<file path="config.mk">
export PLATFORM = asap7
export DESIGN_NAME = irq_ctrl_flat
export DESIGN_NICKNAME = d
export VERILOG_FILES = /design/src/rtl/irq_ctrl_if.sv /design/src/rtl/irq_ctrl.sv /design/src/flat_wrapper.sv
export SDC_FILE = /design/constraint.sdc
export NUM_CORES = 1
export LEC_CHECK = 0
export BUFFER_PORTS_ARGS = -buffer_cell BUFx2_ASAP7_75t_R
export CORE_AREA = 1 1 10.7 10.9
export CORNER = WC
export DETAILED_ROUTE_END_ITERATION = 16
export DIE_AREA = 0 0 11.7 11.9
export HOLD_SLACK_MARGIN = 3.0
export SYNTH_ARGS = -nofsm -noshare
export SYNTH_HDL_FRONTEND = slang
export SYNTH_SLANG_ARGS = --single-unit
</file>
<file path="constraint.sdc">
# times in ps, capacitances in fF
create_clock -name clk -period 790 [get_ports clk]
set_input_delay 79 -clock clk [delete_from_list [all_inputs] [get_ports clk]]
set_output_delay 79 -clock clk [all_outputs]
set_load 5 [all_outputs]
</file>
<file path="src/rtl/irq_ctrl_if.sv">
// ============================================================================
// Module      : irq_ctrl_if
// Description : Register bus between the CPU bridge and the interrupt
//               controller.
//               addr [3:2] : word select (0=MASK, 1=PEND, 2=MODE, 3=ID)
//               we         : write strobe, qualified by addr and wd
//               wd   [31:0]: write data
//               rd   [31:0]: combinational read data for addr
//               master = bridge side, slave = controller side.
// Revision    : 1.0 - initial release
// ============================================================================
`default_nettype none

interface irq_ctrl_if;
  logic [3:2]  addr;
  logic        we;
  logic [31:0] wd;
  logic [31:0] rd;

  modport master (output addr, output we, output wd, input rd);
  modport slave  (input addr, input we, input wd, output rd);
endinterface

`default_nettype wire

</file>
<file path="src/rtl/irq_ctrl.sv">
// ============================================================================
// Module      : irq_ctrl
// Description : Six-source interrupt controller with per-source mask and
//               level/rising-edge mode, write-1-to-clear pending bits in
//               edge mode, and registered CPU interrupt lines.
//               Optional macro IRQ_CTRL_PRIO_EN: hwint becomes one-hot on the
//               lowest-index active source and ID reports that source.
// Ports       : clk     - system clock, rising edge
//               rst     - synchronous active-high reset
//               bus     - register bus (irq_ctrl_if.slave)
//               irq_src - asynchronous interrupt lines, bit 0 highest priority
//               hwint   - registered CPU interrupt lines, hwint[i+2] = src i
// Revision    : 1.0 - initial release
// ============================================================================
`default_nettype none

module irq_ctrl (
  input  wire logic       clk,
  input  wire logic       rst,
  irq_ctrl_if.slave       bus,
  input  wire logic [5:0] irq_src,
  output logic      [7:2] hwint
);

  localparam logic [1:0] C_ADDR_MASK = 2'd0;
  localparam logic [1:0] C_ADDR_PEND = 2'd1;
  localparam logic [1:0] C_ADDR_MODE = 2'd2;

  logic [5:0] r_s1;
  logic [5:0] r_s2;
  logic [5:0] r_s2_d;   // previous s2, used for rising-edge detection
  logic [5:0] r_mask;
  logic [5:0] r_mode;
  logic [5:0] r_pend;
  logic [5:0] r_hwint;

  logic        w_wr_mask;
  logic        w_wr_pend;
  logic        w_wr_mode;
  logic [5:0]  w_rise;
  logic [5:0]  w_w1c;
  logic [5:0]  w_mode_chg;
  logic [5:0]  w_pend_nxt;
  logic [5:0]  w_act;
  logic [5:0]  w_hw_nxt;
  logic [31:0] w_id;
  logic        w_unused;

  assign w_wr_mask = bus.we && (bus.addr == C_ADDR_MASK);
  assign w_wr_pend = bus.we && (bus.addr == C_ADDR_PEND);
  assign w_wr_mode = bus.we && (bus.addr == C_ADDR_MODE);

  assign w_rise     = r_s2 & ~r_s2_d;
  assign w_w1c      = w_wr_pend ? bus.wd[5:0] : 6'h00;
  assign w_mode_chg = w_wr_mode ? (bus.wd[5:0] ^ r_mode) : 6'h00;

  // Edge bits: a fresh edge beats a simultaneous W1C. Level bits follow s2.
  // A mode change on a bit wipes its pending state for this cycle.
  assign w_pend_nxt = ((r_mode & (w_rise | (r_pend & ~w_w1c))) |
                       (~r_mode & r_s2)) & ~w_mode_chg;

  assign w_act = r_pend & r_mask;

`ifdef IRQ_CTRL_PRIO_EN
  logic [2:0] w_idx;

  // Scan from the lowest priority upward so the last hit is the winner.
  always_comb begin
    w_hw_nxt = 6'h00;
    w_idx    = 3'd0;
    for (int i = 5; i >= 0; i--) begin
      if (w_act[i]) begin
        w_hw_nxt    = 6'h00;
        w_hw_nxt[i] = 1'b1;
        w_idx       = i[2:0];
      end
    end
  end

  assign w_id = {(|w_act), 28'd0, w_idx};
`else
  assign w_hw_nxt = w_act;
  assign w_id     = 32'h0;
`endif

  always_comb begin
    bus.rd = 32'h0;
    case (bus.addr)
      2'd0:    bus.rd = {26'd0, r_mask};
      2'd1:    bus.rd = {26'd0, r_pend};
      2'd2:    bus.rd = {26'd0, r_mode};
      default: bus.rd = w_id;
    endcase
  end

  always_ff @(posedge clk) begin
    if (rst) begin
      r_s1    <= 6'h00;
      r_s2    <= 6'h00;
      r_s2_d  <= 6'h00;
      r_mask  <= 6'h00;
      r_mode  <= 6'h00;
      r_pend  <= 6'h00;
      r_hwint <= 6'h00;
    end else begin
      r_s1    <= irq_src;
      r_s2    <= r_s1;
      r_s2_d  <= r_s2;
      r_pend  <= w_pend_nxt;
      r_hwint <= w_hw_nxt;
      if (w_wr_mask) r_mask <= bus.wd[5:0];
      if (w_wr_mode) r_mode <= bus.wd[5:0];
    end
  end

  assign hwint = r_hwint;

  // Upper write-data bits have no destination.
  assign w_unused = ^bus.wd[31:6];

endmodule

`default_nettype wire

</file>
<file path="src/flat_wrapper.sv">
// flat-port wrapper written by rule: the top's interface ports become plain ports
module irq_ctrl_flat 
  (clk, rst, irq_src, hwint, bus_addr, bus_we, bus_wd, bus_rd);
  irq_ctrl_if bus_i ();
  input  wire logic clk;
  input  wire logic rst;
  input  wire logic [5:0] irq_src;
  output logic      [7:2] hwint;
  input wire logic [$bits(bus_i.addr)-1:0] bus_addr;
  input wire logic [$bits(bus_i.we)-1:0] bus_we;
  input wire logic [$bits(bus_i.wd)-1:0] bus_wd;
  output wire logic [$bits(bus_i.rd)-1:0] bus_rd;
  assign bus_i.addr = bus_addr;
  assign bus_i.we = bus_we;
  assign bus_i.wd = bus_wd;
  assign bus_rd = bus_i.rd;
  irq_ctrl u_core (.clk(clk), .rst(rst), .bus(bus_i), .irq_src(irq_src), .hwint(hwint));
endmodule
</file>
# After elaboration in Yosys (flattened, before gate mapping)
# Cells that the tools add are included.
[op_classes] n_reduce_logical=4 n_mux=3 eq_ne=2 n_bitwise=13
[ops] cell="$and A6 B6 Y6" count=6
[ops] cell="$not A6 Y6" count=4
[ops] cell="$pmux W6 S3" count=1
[ops] cell="$mux W6" count=2
[ops] cell="$or A6 B6 Y6" count=2
[ops] cell="$xor A6 B6 Y6" count=1
[ops] cell="$logic_and A1 B1 Y1" count=3
[ops] cell="$eq A2 B1 Y1 const B" count=1
[ops] cell="$eq A2 B2 Y1 const B" count=1
[ops] cell="$logic_not A2 Y1" count=1
[word_totals] register_bits=42 word_cells=29 output_inout_bits=38

# Logic depth before layout (Yosys ltp)
# Gate-level depths: netlist of run 1.
[depth] ltp_word=9 depth_mapped=6

# Least setup slack after synthesis of run 1
# OpenSTA, ideal clock, no wires.
[synth_timing] path_type="input port to output port" startpoint="in bus_addr[1]" endpoint="out bus_rd[2]" required_time_ps=711.0 path_stages=5 arrival_ps=274.8 path_slack_ps=436.2 n_path_buf=2 path_cell_list="BUFx4f BUFx2 AND2x2 AO21x1 OAI22x1"
[synth_between] elab_chain_len=2
[synth_lines] item="start, declared" line="flat_wrapper.sv:9" source="input wire logic [$bits(bus_i.addr)-1:0] bus_addr;"
[synth_lines] item="$eq A2 B2 Y1, or another cell as far along" line="irq_ctrl.sv:88" source="case (bus.addr)"
[synth_lines] item="$pmux W6 S3 *" line="irq_ctrl.sv:88"
[synth_lines] item="end, declared" line="flat_wrapper.sv:12" source="output wire logic [$bits(bus_i.rd)-1:0] bus_rd;"
# Every way passes the cells marked *; elsewhere a longest branch is shown, timed or not.

# Final worst setup path of run 1
[layout_timing] startpoint="in bus_addr[1]" endpoint="out bus_rd[5]"
# The elaborated chain is that of the path after synthesis.

==> qor.txt, run 1 <==
Quantity of gates resized following cts - 0
Total gr overflow - 0
Max-Cap Viols - 0
Final Hold Viols - 0
#FFs+latches synth - 42
Final setup fails - 0
Hold path startpoint - irq_src[3]
Flop2flop setup slack - 511 ps
CP arrival - 464 ps
Final Cycle Share - 68.7%
Hold EP - u_core.r_s1[3]$_SDFF_PP0_
M3 WL - 200 um
Yosys warnings - 1
Crit start category - input pin
Drt wl/cell - 1.48 um
Power Dens Cells - 2840 mW/mm^2
Bufs on Longest Clock Path - 2
Fillers - 458
Post-CTS Setup Repair Bufs - 0
Hold WC Path Type - in2reg
Worst R2R Path Depth - 3
Largest net degree at the start of global routing - 27
Mean Syn Cell Area - 0.130 sq um
DRT iter0 DRCs - 23
Port buffer count - 28
CTS tree - done
Final WL - 474 um
Vias per inst - 5.38
First-pass GRT wire length - 767 um
CP max FO - 20
ANT nets after route - 0
Vias - 1,722
Die H - 11.9 um
Synthesized instance count - 245
Critical Path RT - 711 ps
Clock sink count - 42
Routed M4 length - 51 um
TritonCTS Buffers - 5
Setup TNS - 0 ps
TritonRoute pass-1 iters - 2
Ant diodes - 0
Row count - 36
Ports - 81
Critical path endpoint category - output pin
Unique masters post-synth - 23
Hpwl dp - 341 um
DRT M2 WL - 193 um
Outcome - complete, no violations
Internal power - 63.9 uW
Initial Utilization - 33.9%
Switching Share - 29.0%
Root Buffer - BUFx2
Maximum VDD drop - 712 uV
Final Hold Slack - 19.8 ps
Clock skew - 4.80 ps
Combinational share of power - 17.6%
Hold_buf cts - 0
Switching power - 26.2 uW
R2r startpoint - u_core.r_mode[4]$_SDFFE_PP0P_
Die width - 11.7 um
Core area - 94.0 sq um
Seq/Total Area, Yosys - 38.5%
Die area - 139 sq um
Vias in the first global route - 1,643
Worst skew pair latency - 79 ps
Final min period - 543 ps
Rel. slew slack - 32.7%
Fin nets - 291
Clock network fraction of total power - 24.2%
Leak - 336 nW
Cell area after synthesis - 31.8 sq um
DRC viols - 0
Crit Path Category - in2out
Share of cells above drive strength 1 - 34.7%
Worst slew pin tran - 215 ps
Gr usage total - 4.31%
RD Place Congestion - 0.530
H-tree level count - 2
Area Overhead vs Synth - 0.0449%
Sequential share of power - 58.2%
Achievable Freq - 1840 MHz
Hold path cells - 2
RSZ-0062 raised after global routing - false
Pins Over Slew Limit - 0
Reg2reg end - u_core.r_pend[4]$_SDFF_PP0_
Worst-path clk slew - 53 ps
[worst max-delay path by stage]
| stage | start | to | slack, ps | cells after the start |
|---|---|---|---|---|
| detailed placement | bus_addr[1] | bus_rd[5] | 240 | 5 |
| CTS | bus_addr[1] | bus_rd[5] | 238 | 5 |
| floorplan | bus_addr[1] | bus_rd[2] | 436 | 5 |
| global placement | bus_addr[1] | bus_rd[1] | 235 | 5 |
| finish | bus_addr[1] | bus_rd[5] | 247 | 5 |
| global route | bus_addr[1] | bus_rd[5] | 217 | 5 |
[layer usage]
metal / track usage, % / vias up / part of all wire, %
M7: 0 / - / 0
M6: 0 / 0 / 0
M5: 2.04 / 0 / 6.1
M4: 2.08 / 33 / 11
M3: 7.61 / 91 / 42
M2: 9.61 / 861 / 41
M1: - / 737 / -
[power groups by stage]
stage	clock, mW	sequential [mW]	combinational (mW)
detailed placement	0	0.0548	0.0159
global placement	0	0.0547	0.0159
CTS	0.0226	0.0527	0.0159
floorplan	0	0.0546	0.0183
global route	0.0244	0.0529	0.0167
finish	0.0219	0.0527	0.0159
[cells by family (layout without fill, tap and decap cells)]
family | count (synthesis) | in the layout | synth area share (%)
AO/OA/AOI/OAI | 42 | 42 | 17.0
AND/OR/NAND/NOR | 63 | 63 | 18.2
buffers and inverters | 91 | 69 | 23.2
flip-flops | 42 | 42 | 38.5
XOR/XNOR | 6 | 6 | 3.02
other | 1 | 26 | 0.137
[Yosys cell counts]
master	number	area, sq um
BUFx12f	2	0.525
BUFx6f	15	2.19
OA21x2	6	0.612
AND3x1	2	0.175
AND2x2	12	1.05
AO21x1	6	0.525
DFFHQNx1	42	12.2
OA31x2	6	1.31
INVx2	1	0.0583
BUFx3	1	0.0875
NAND2x1	7	0.612
INVx11	1	0.190
OR4x1	17	1.74
BUFx2	37	2.70
BUFx4f	2	0.233
OA211x2	18	2.10
NOR2x1	18	1.57
XOR2x2	6	0.962
OR4x2	1	0.117
TIELOx1	1	0.0437
OR3x1	6	0.525
INVx1	32	1.40
OAI22x1	6	0.875
[stage by stage]
stage	std cells	power (mW)	setup slack, ps	area (sq um)	util, %
after floorplan	270	0.0729	436	32.9	-
after global placement	313	0.0706	235	31.3	33.4
after detailed placement	313	0.0707	240	31.3	33.4
after CTS	320	0.0912	238	31.9	33.9
after global routing	320	0.0940	217	31.9	33.9
final	320	0.0904	247	31.9	33.9
[state kept, by name (all words and copies together) (netlist names)]
register	cells
u_core.r_mask	6
u_core.r_mode	6
u_core.hwint	6
u_core.r_s2_d	6
u_core.r_pend	6
u_core.r_s1	6
u_core.r_s2	6
[cell usage in the layout (no fill, tap or decap), drive strengths merged, types with 7 or more instances in the layout]
master / instances
OA211: 18
OR4: 18
NAND2: 7
DFFHQN: 42
NOR2: 18
INV: 34
AND2: 12
BUF: 35
TIELO: 26
[critical path, cell delays in order]
cell	delay, ps
BUFx2	65
INVx1	114
NAND2x1	112
OAI22x1	37
BUFx2	51
[layout make-up]
cell class | count | area [sq um] | area share, %
Sequential cell | 42 | 12.2 | 38.4
Multi-Input combinational cell | 111 | 12.2 | 38.2
Clock buffer | 7 | 0.510 | 1.60
Tap cell | 72 | 2.10 | 6.59
Tie cell | 26 | 1.14 | 3.57
Timing Repair Buffer | 28 | 2.04 | 6.41
Inverter | 34 | 1.65 | 5.17
Note: power is estimated with default switching activity, not from simulation.
==> inputs of run 2 (changes only) <==
- clock period: 790 -> 435 ps (I/O delays scaled with it)
==> run 2 against run 1 <==
Against the previous run:
- clock power increased by 130%
- via count increased by 2.6%
- register-to-register slack got worse by 360 ps
- clock skew increased by 1.6 ps
- global-route usage about the same
- core utilization increased by 1.5 points
- sequential share of layout area decreased by 1.6 points
- sequential power increased by 81%
- highest routed layer unchanged
- final cell count increased by 5.3%
- die area unchanged
- first-iteration DRC count increased by 74%
==> qor.txt, run 2 (synthesis results as in run 1) <==
Outcome - complete, no violations
CP max FO - 5 (-75%)
Vias in the first global route - 1,713 (+4.3%)
Vias - 1,766 (+2.6%)
Final Hold Viols - 0 (unchanged)
Achievable Freq - 2530 MHz
RD Place Congestion - 0.540 (+2.0%)
Crit start category - register
Vias per inst - 5.24 (-2.6%)
Post-route cell area - 33.3 sq um (+4.4%)
Largest net degree at the start of global routing - 25 (-7.4%)
Final min period - 395 ps
Die H - 11.9 um (unchanged)
Clock skew - 6.44 ps (+1.64 ps)
Maximum VDD drop - 1610 uV (+130%)
Rel. slew slack - 35.8% (+3.1 points)
CTS tree - done
Hold WC Path Type - in2reg
Final WL - 472 um (-0.42%)
R2r startpoint - u_core.r_mode[1]$_SDFFE_PP0P_
Crit Path Category - reg2out
H-tree level count - 2 (unchanged)
Power Dens Cells - 5270 mW/mm^2 (+86%)
Flop2flop setup slack - 154 ps (-357 ps)
Share of cells above drive strength 1 - 38.9% (+4.2 points)
ANT nets after route - 0 (unchanged)
Die width - 11.7 um (unchanged)
Fin nets - 307 (+5.5%)
Hold path startpoint - irq_src[2]
Critical Path RT - 392 ps (-319 ps)
Final Non-Filler Cells - 337 (+5.3%)
Gr usage total - 4.34% (+0.026 points)
Pins Over Slew Limit - 0 (unchanged)
Final Hold Slack - 35.5 ps (+15.7 ps)
Worst slew pin tran - 206 ps (-9.87 ps)
Critical path endpoint category - output pin
Core area - 94.0 sq um (unchanged)
Ports - 81 (unchanged)
CP arrival - 352 ps (-112 ps)
Worst skew pair latency - 79 ps (about the same)
Row count - 36 (unchanged)
Fillers - 448 (-2.2%)
Port buffer count - 28 (unchanged)
CP startpoint - u_core.r_mode[1]$_SDFFE_PP0P_
Hpwl dp - 349 um (+2.4%)
Drt wl/cell - 1.40 um (-5.4%)
Max-Cap Viols - 0 (unchanged)
Bufs on Longest Clock Path - 2 (unchanged)
Leak - 356 nW (+6.0%)
DRC viols - 0 (unchanged)
Final Cycle Share - 90.9%
First-pass GRT wire length - 772 um (+0.65%)
Commonest non-fill, non-tap cell in the layout - BUFx2
DP Area - 31.6 sq um (+0.93%)
Root Buffer - BUFx2
Initial Utilization - 33.9% (unchanged)
Final setup fails - 0 (unchanged)
Setup TNS - 0 ps (unchanged)
Clock sink count - 42 (unchanged)
TritonRoute pass-1 iters - 4 (+2)
Total gr overflow - 0 (unchanged)
Ant diodes - 0 (unchanged)
Area Overhead vs Synth - 4.49%
Worst-path clk slew - 56 ps (+2 ps)
Cells after DPL - 317 (+1.3%)
TritonCTS Buffers - 5 (unchanged)
RSZ-0062 raised after global routing - false
Leading cell types in the layout, fill and taps excluded - 50 x BUFx2, 42 x DFFHQNx1, 32 x INVx1, 26 x TIELOx1
Die area - 139 sq um (unchanged)
DRT iter0 DRCs - 40 (+74%)
==> run 2: cell count changes in the layout (fill, tap and decap cells not counted), sizes merged <==
cell | before | now
BUF | 35 | 52
==> run 2: layout make-up <==
cell class | instances | area (sq um) | area share [%]
timing repair buffer | 44 | 3.21 | 9.64
sequential | 42 | 12.2 | 36.8
clock buffer | 8 | 0.758 | 2.28
inverter | 34 | 1.65 | 4.95
tie | 26 | 1.14 | 3.42
multi-input combinational | 111 | 12.2 | 36.6
tap | 72 | 2.10 | 6.31
==> run 2: stage by stage <==
step	util, %	power [mW]	worst slack (ps)
after floorplan	-	0.132	144
after global placement	33.7	0.128	51.9
after detailed placement	33.7	0.129	52.0
after CTS	34.9	0.177	33.5
after global routing	35.4	0.183	15.3
final	35.4	0.175	39.7
==> run 2: worst max-delay path: stages (launching register included) <==
cell and delay (ps):
DFFHQNx1 115, AND2x2 48, AO21x1 35, OAI22x1 22
BUFx2 52
==> run 2: metal layers <==
layer  vias up  part of all wire, %  track usage (%)  wire, um
M3          96                   43             7.86       204
M4          29                   11             2.54        54
M6           0                    0                0         0
M2         871                   39             9.24       186
M1         770                    -                -         -
M5           0                  5.7             1.80        27
M7           -                    0                0         0
==> run 2: final timing paths <==
check | end | cells past startpoint
worst max-delay path | bus_rd[1] | 4
worst min-delay path | u_core.r_s1[2]$_SDFF_PP0_ | 4
worst max register to register | u_core.r_pend[1]$_SDFF_PP0_ | 3
worst min register to register | u_core.r_s2[4]$_SDFF_PP0_ | 1
==> run 2: power breakdown <==
part	internal, mW	switching (mW)
clock	0.0217	0.0277
sequential	0.0928	0.00266
combinational	0.0119	0.0183
==> run 2: what timing repair did <==
item / 4_1_cts / 5_1_grt
setup buffers: 0 / 0
gates resized for setup: 0 / 0
hold buffers: 6 / 6
endpoints found under the hold margin: 6 / 6
==> inputs of run 3 (changes only) <==
- ABC_AREA: not set -> 1
- CORE_AREA: 1 1 10.7 10.9 -> 1 1 9.4 9.6
- DIE_AREA: 0 0 11.7 11.9 -> 0 0 10.4 10.6
- PLACE_DENSITY: not set -> 0.76
==> run 3 against run 2 <==
Against the previous run:
- area after synthesis decreased by 0.60%
- register-to-register slack improved by 44 ps
- clock skew increased by 0.18 ps
- worst hold slack got worse by 11 ps
- first-iteration DRC count decreased by 57%
- final cell count increased by 3.3%
- core utilization increased by 15 points
- fmax increased by 5.0%
- flip-flop and latch count unchanged
- clock-buffer cell count decreased by 1
- global-route usage increased by 0.70 points
- critical path depth decreased by 1
- critical path type unchanged
- critical endpoint is now bus_rd[3]
- largest power group unchanged
- highest routed layer unchanged
==> qor.txt, run 3 <==
CP startpoint - u_core.r_mode[3]$_SDFFE_PP0P_
RD Place Congestion - 0.519 (-3.9%)
Max-Cap Viols - 0 (unchanged)
Bufs on Longest Clock Path - 2 (unchanged)
Critical Path RT - 392 ps (about the same)
Ant diodes - 0 (unchanged)
Worst setup endpoint - bus_rd[3]
Outcome - complete, no violations
Fillers - 380 (-15%)
Worst slew pin tran - 216 ps (+10.7 ps)
Vias per inst - 5.19 (-0.91%)
Port buffer count - 28 (unchanged)
Leading area contributor after synthesis - DFFHQNx1
DRT M2 WL - 181 um (-2.7%)
Worst skew pair latency - 81 ps (+2 ps)
CP arrival - 333 ps (-19 ps)
RSZ-0062 raised after global routing - false
Rel. slew slack - 32.4% (-3.3 points)
DRC viols - 0 (unchanged)
M3 WL - 192 um (-5.9%)
Pre-CTS WS - 76.9 ps (+24.9 ps)
Vias - 1,807 (+2.3%)
ANT nets after route - 0 (unchanged)
Clock sink count - 42 (unchanged)
Cell area after synthesis - 31.7 sq um (-0.60%)
Die width - 10.4 um (-11%)
Final WL - 437 um (-7.4%)
R2r startpoint - u_core.r_mode[4]$_SDFFE_PP0P_
Setup ws final - 58.4 ps (+18.7 ps)
Total gr overflow - 0 (unchanged)
CP max FO - 4 (-1)
Pins Over Slew Limit - 0 (unchanged)
Die H - 10.6 um (-11%)
Setup TNS - 0 ps (unchanged)
Crit Path Category - reg2out
Drt wl/cell - 1.26 um (-10%)
Yosys warnings - 1 (unchanged)
Commonest non-fill, non-tap cell in the layout - BUFx2
Reg2reg end - u_core.r_pend[4]$_SDFF_PP0_
TritonRoute pass-1 iters - 4 (unchanged)
Worst R2R Path Depth - 3 (unchanged)
Final Non-Filler Cells - 348 (+3.3%)
Hpwl dp - 327 um (-6.2%)
Share of cells above drive strength 1 - 28.3% (-11 points)
Area contributors post-synth - DFFHQNx1 39%, BUFx2 6.7%, AOI21x1 6.6%
Row count - 31 (-14%)
Root Buffer - BUFx2
Gr usage total - 5.04% (+0.70 points)
Final Hold Viols - 0 (unchanged)
Flop2flop setup slack - 198 ps (+44 ps)
TritonCTS Buffers - 5 (unchanged)
Final setup fails - 0 (unchanged)
Quantity of gates resized following cts - 0 (unchanged)
Clock skew - 6.62 ps (+0.181 ps)
Synth top cells by count - 42 x DFFHQNx1, 36 x INVx1, 29 x BUFx2, 18 x AOI21x1, 18 x NOR2x1
Leading cell types in the layout, fill and taps excluded - 53 x BUFx2, 42 x DFFHQNx1, 36 x INVx1, 26 x TIELOx1
CTS tree - done
Power Dens Cells - 5130 mW/mm^2 (-2.8%)
Final Cycle Share - 86.6% (-4.3 points)
Cells after DPL - 322 (+1.6%)
#FFs+latches synth - 42 (unchanged)
Worst-path clk slew - 61 ps (+6 ps)
Core area - 70.1 sq um (-25%)
Ys flop type - DFFHQNx1
Most numerous cell in the Yosys netlist - DFFHQNx1
Final core utilization - 50.7% (+15 points)
Ports - 81 (unchanged)
Achievable Freq - 2660 MHz (+5.0%)
Final min period - 377 ps (-18.7 ps)
DRT iter0 DRCs - 17 (-57%)
Synth top area share - 38.7% (+0.23 points)
Largest net degree at the start of global routing - 25 (unchanged)
Critical path endpoint category - output pin
Die area - 110 sq um (-21%)
Unique masters post-synth - 23 (unchanged)
Hold WC Path Type - in2reg
Fin nets - 328 (+6.8%)
Vias in the first global route - 1,779 (+3.9%)
FF+latch area - 12.2 sq um (unchanged)
Seq/Total Area, Yosys - 38.7% (+0.23 points)
Synthesized instance count - 241 (-1.6%)
Area Overhead vs Synth - 12.3%
First-pass GRT wire length - 729 um (-5.6%)
Initial Utilization - 45.2% (+11 points)
Area of the multi-input gates - 14.0 sq um (+15%)
Tot Pwr - 182 uW (+3.8%)
Leak - 386 nW (+8.4%)
Crit start category - register
Post-synth ARST share - 0% (unchanged)
H-tree level count - 2 (unchanged)
Maximum VDD drop - 1270 uV (-21%)
Mean Syn Cell Area - 0.131 sq um (+1.1%)
Routed M4 length - 39 um (-28%)
[run 3: cells by family (layout without fill, tap and decap cells)]
kind of cell | after synthesis | count (layout) | share of synthesized area [%]
other | 1 | 26 | 0.138
xor gates and xnor gates | 6 | 6 | 3.04
DFF | 42 | 42 | 38.7
AOI/OAI and AO/OA | 42 | 42 | 14.4
and+or+nand+nor | 75 | 75 | 26.9
buffers and inverters | 75 | 95 | 16.8
[run 3: worst min-delay path by stage]
stage / endpoint / slack, ps / start / depth (start not counted)
after floorplan: u_core.r_s1[0]$_SDFF_PP0_ / 54 / irq_src[0] / 1
after CTS: u_core.r_s1[5]$_SDFF_PP0_ / 3 / irq_src[5] / 3
after global routing: u_core.r_mode[4]$_SDFFE_PP0P_ / 18 / bus_wd[4] / 4
after global placement: u_core.r_s2[3]$_SDFF_PP0_ / 72 / u_core.r_s1[3]$_SDFF_PP0_ / 1
final: u_core.r_pend[3]$_SDFF_PP0_ / 25 / rst / 4
after detailed placement: u_core.r_s2[5]$_SDFF_PP0_ / 72 / u_core.r_s1[5]$_SDFF_PP0_ / 1
[run 3: through the flow]
stage                     hold slack (ps)  area [sq um]
final                                24.6          35.5
after global routing                 18.3          35.5
after floorplan                      54.4          32.7
after detailed placement             72.1          33.3
after CTS                            3.12          35.2
after global placement               71.7          33.3
[run 3: worst max-delay path, stage by stage (launching register included)]
cell      delay (ps)
DFFHQNx1         112
OR3x1             66
NAND3x2           27
BUFx2             46
[run 3: metal layers]
metal  share of wire, %  track usage (%)
M6                    0                0
M3                   44             9.16
M2                   41             11.2
M4                  8.9             2.25
M5                  5.5             2.23
M7                    0                0
[run 3: repair_timing]
item / 4_1_cts / 5_1_grt
setup buffers: 0 / 0
hold endpoints to repair: 15 / 4
hold buffers: 14 / 4
[run 3: layout make-up]
class	count	share of cell area [%]
clock inverter	1	0.205
tie	26	3.20
clock buffer	7	2.46
multi-input combinational	123	39.5
timing repair buffer	47	9.64
tap	62	5.09
inverter	40	5.42
sequential	42	34.5
[run 3: report_power, final]
| group | switching [mW] | leakage [nW] | internal, mW |
|---|---|---|---|
| clock | 0.0297 | 16.6 | 0.0298 |
| sequential | 0.00186 | 111 | 0.0923 |
| combinational | 0.0190 | 258 | 0.00918 |
| total | 0.0506 | 386 | 0.131 |
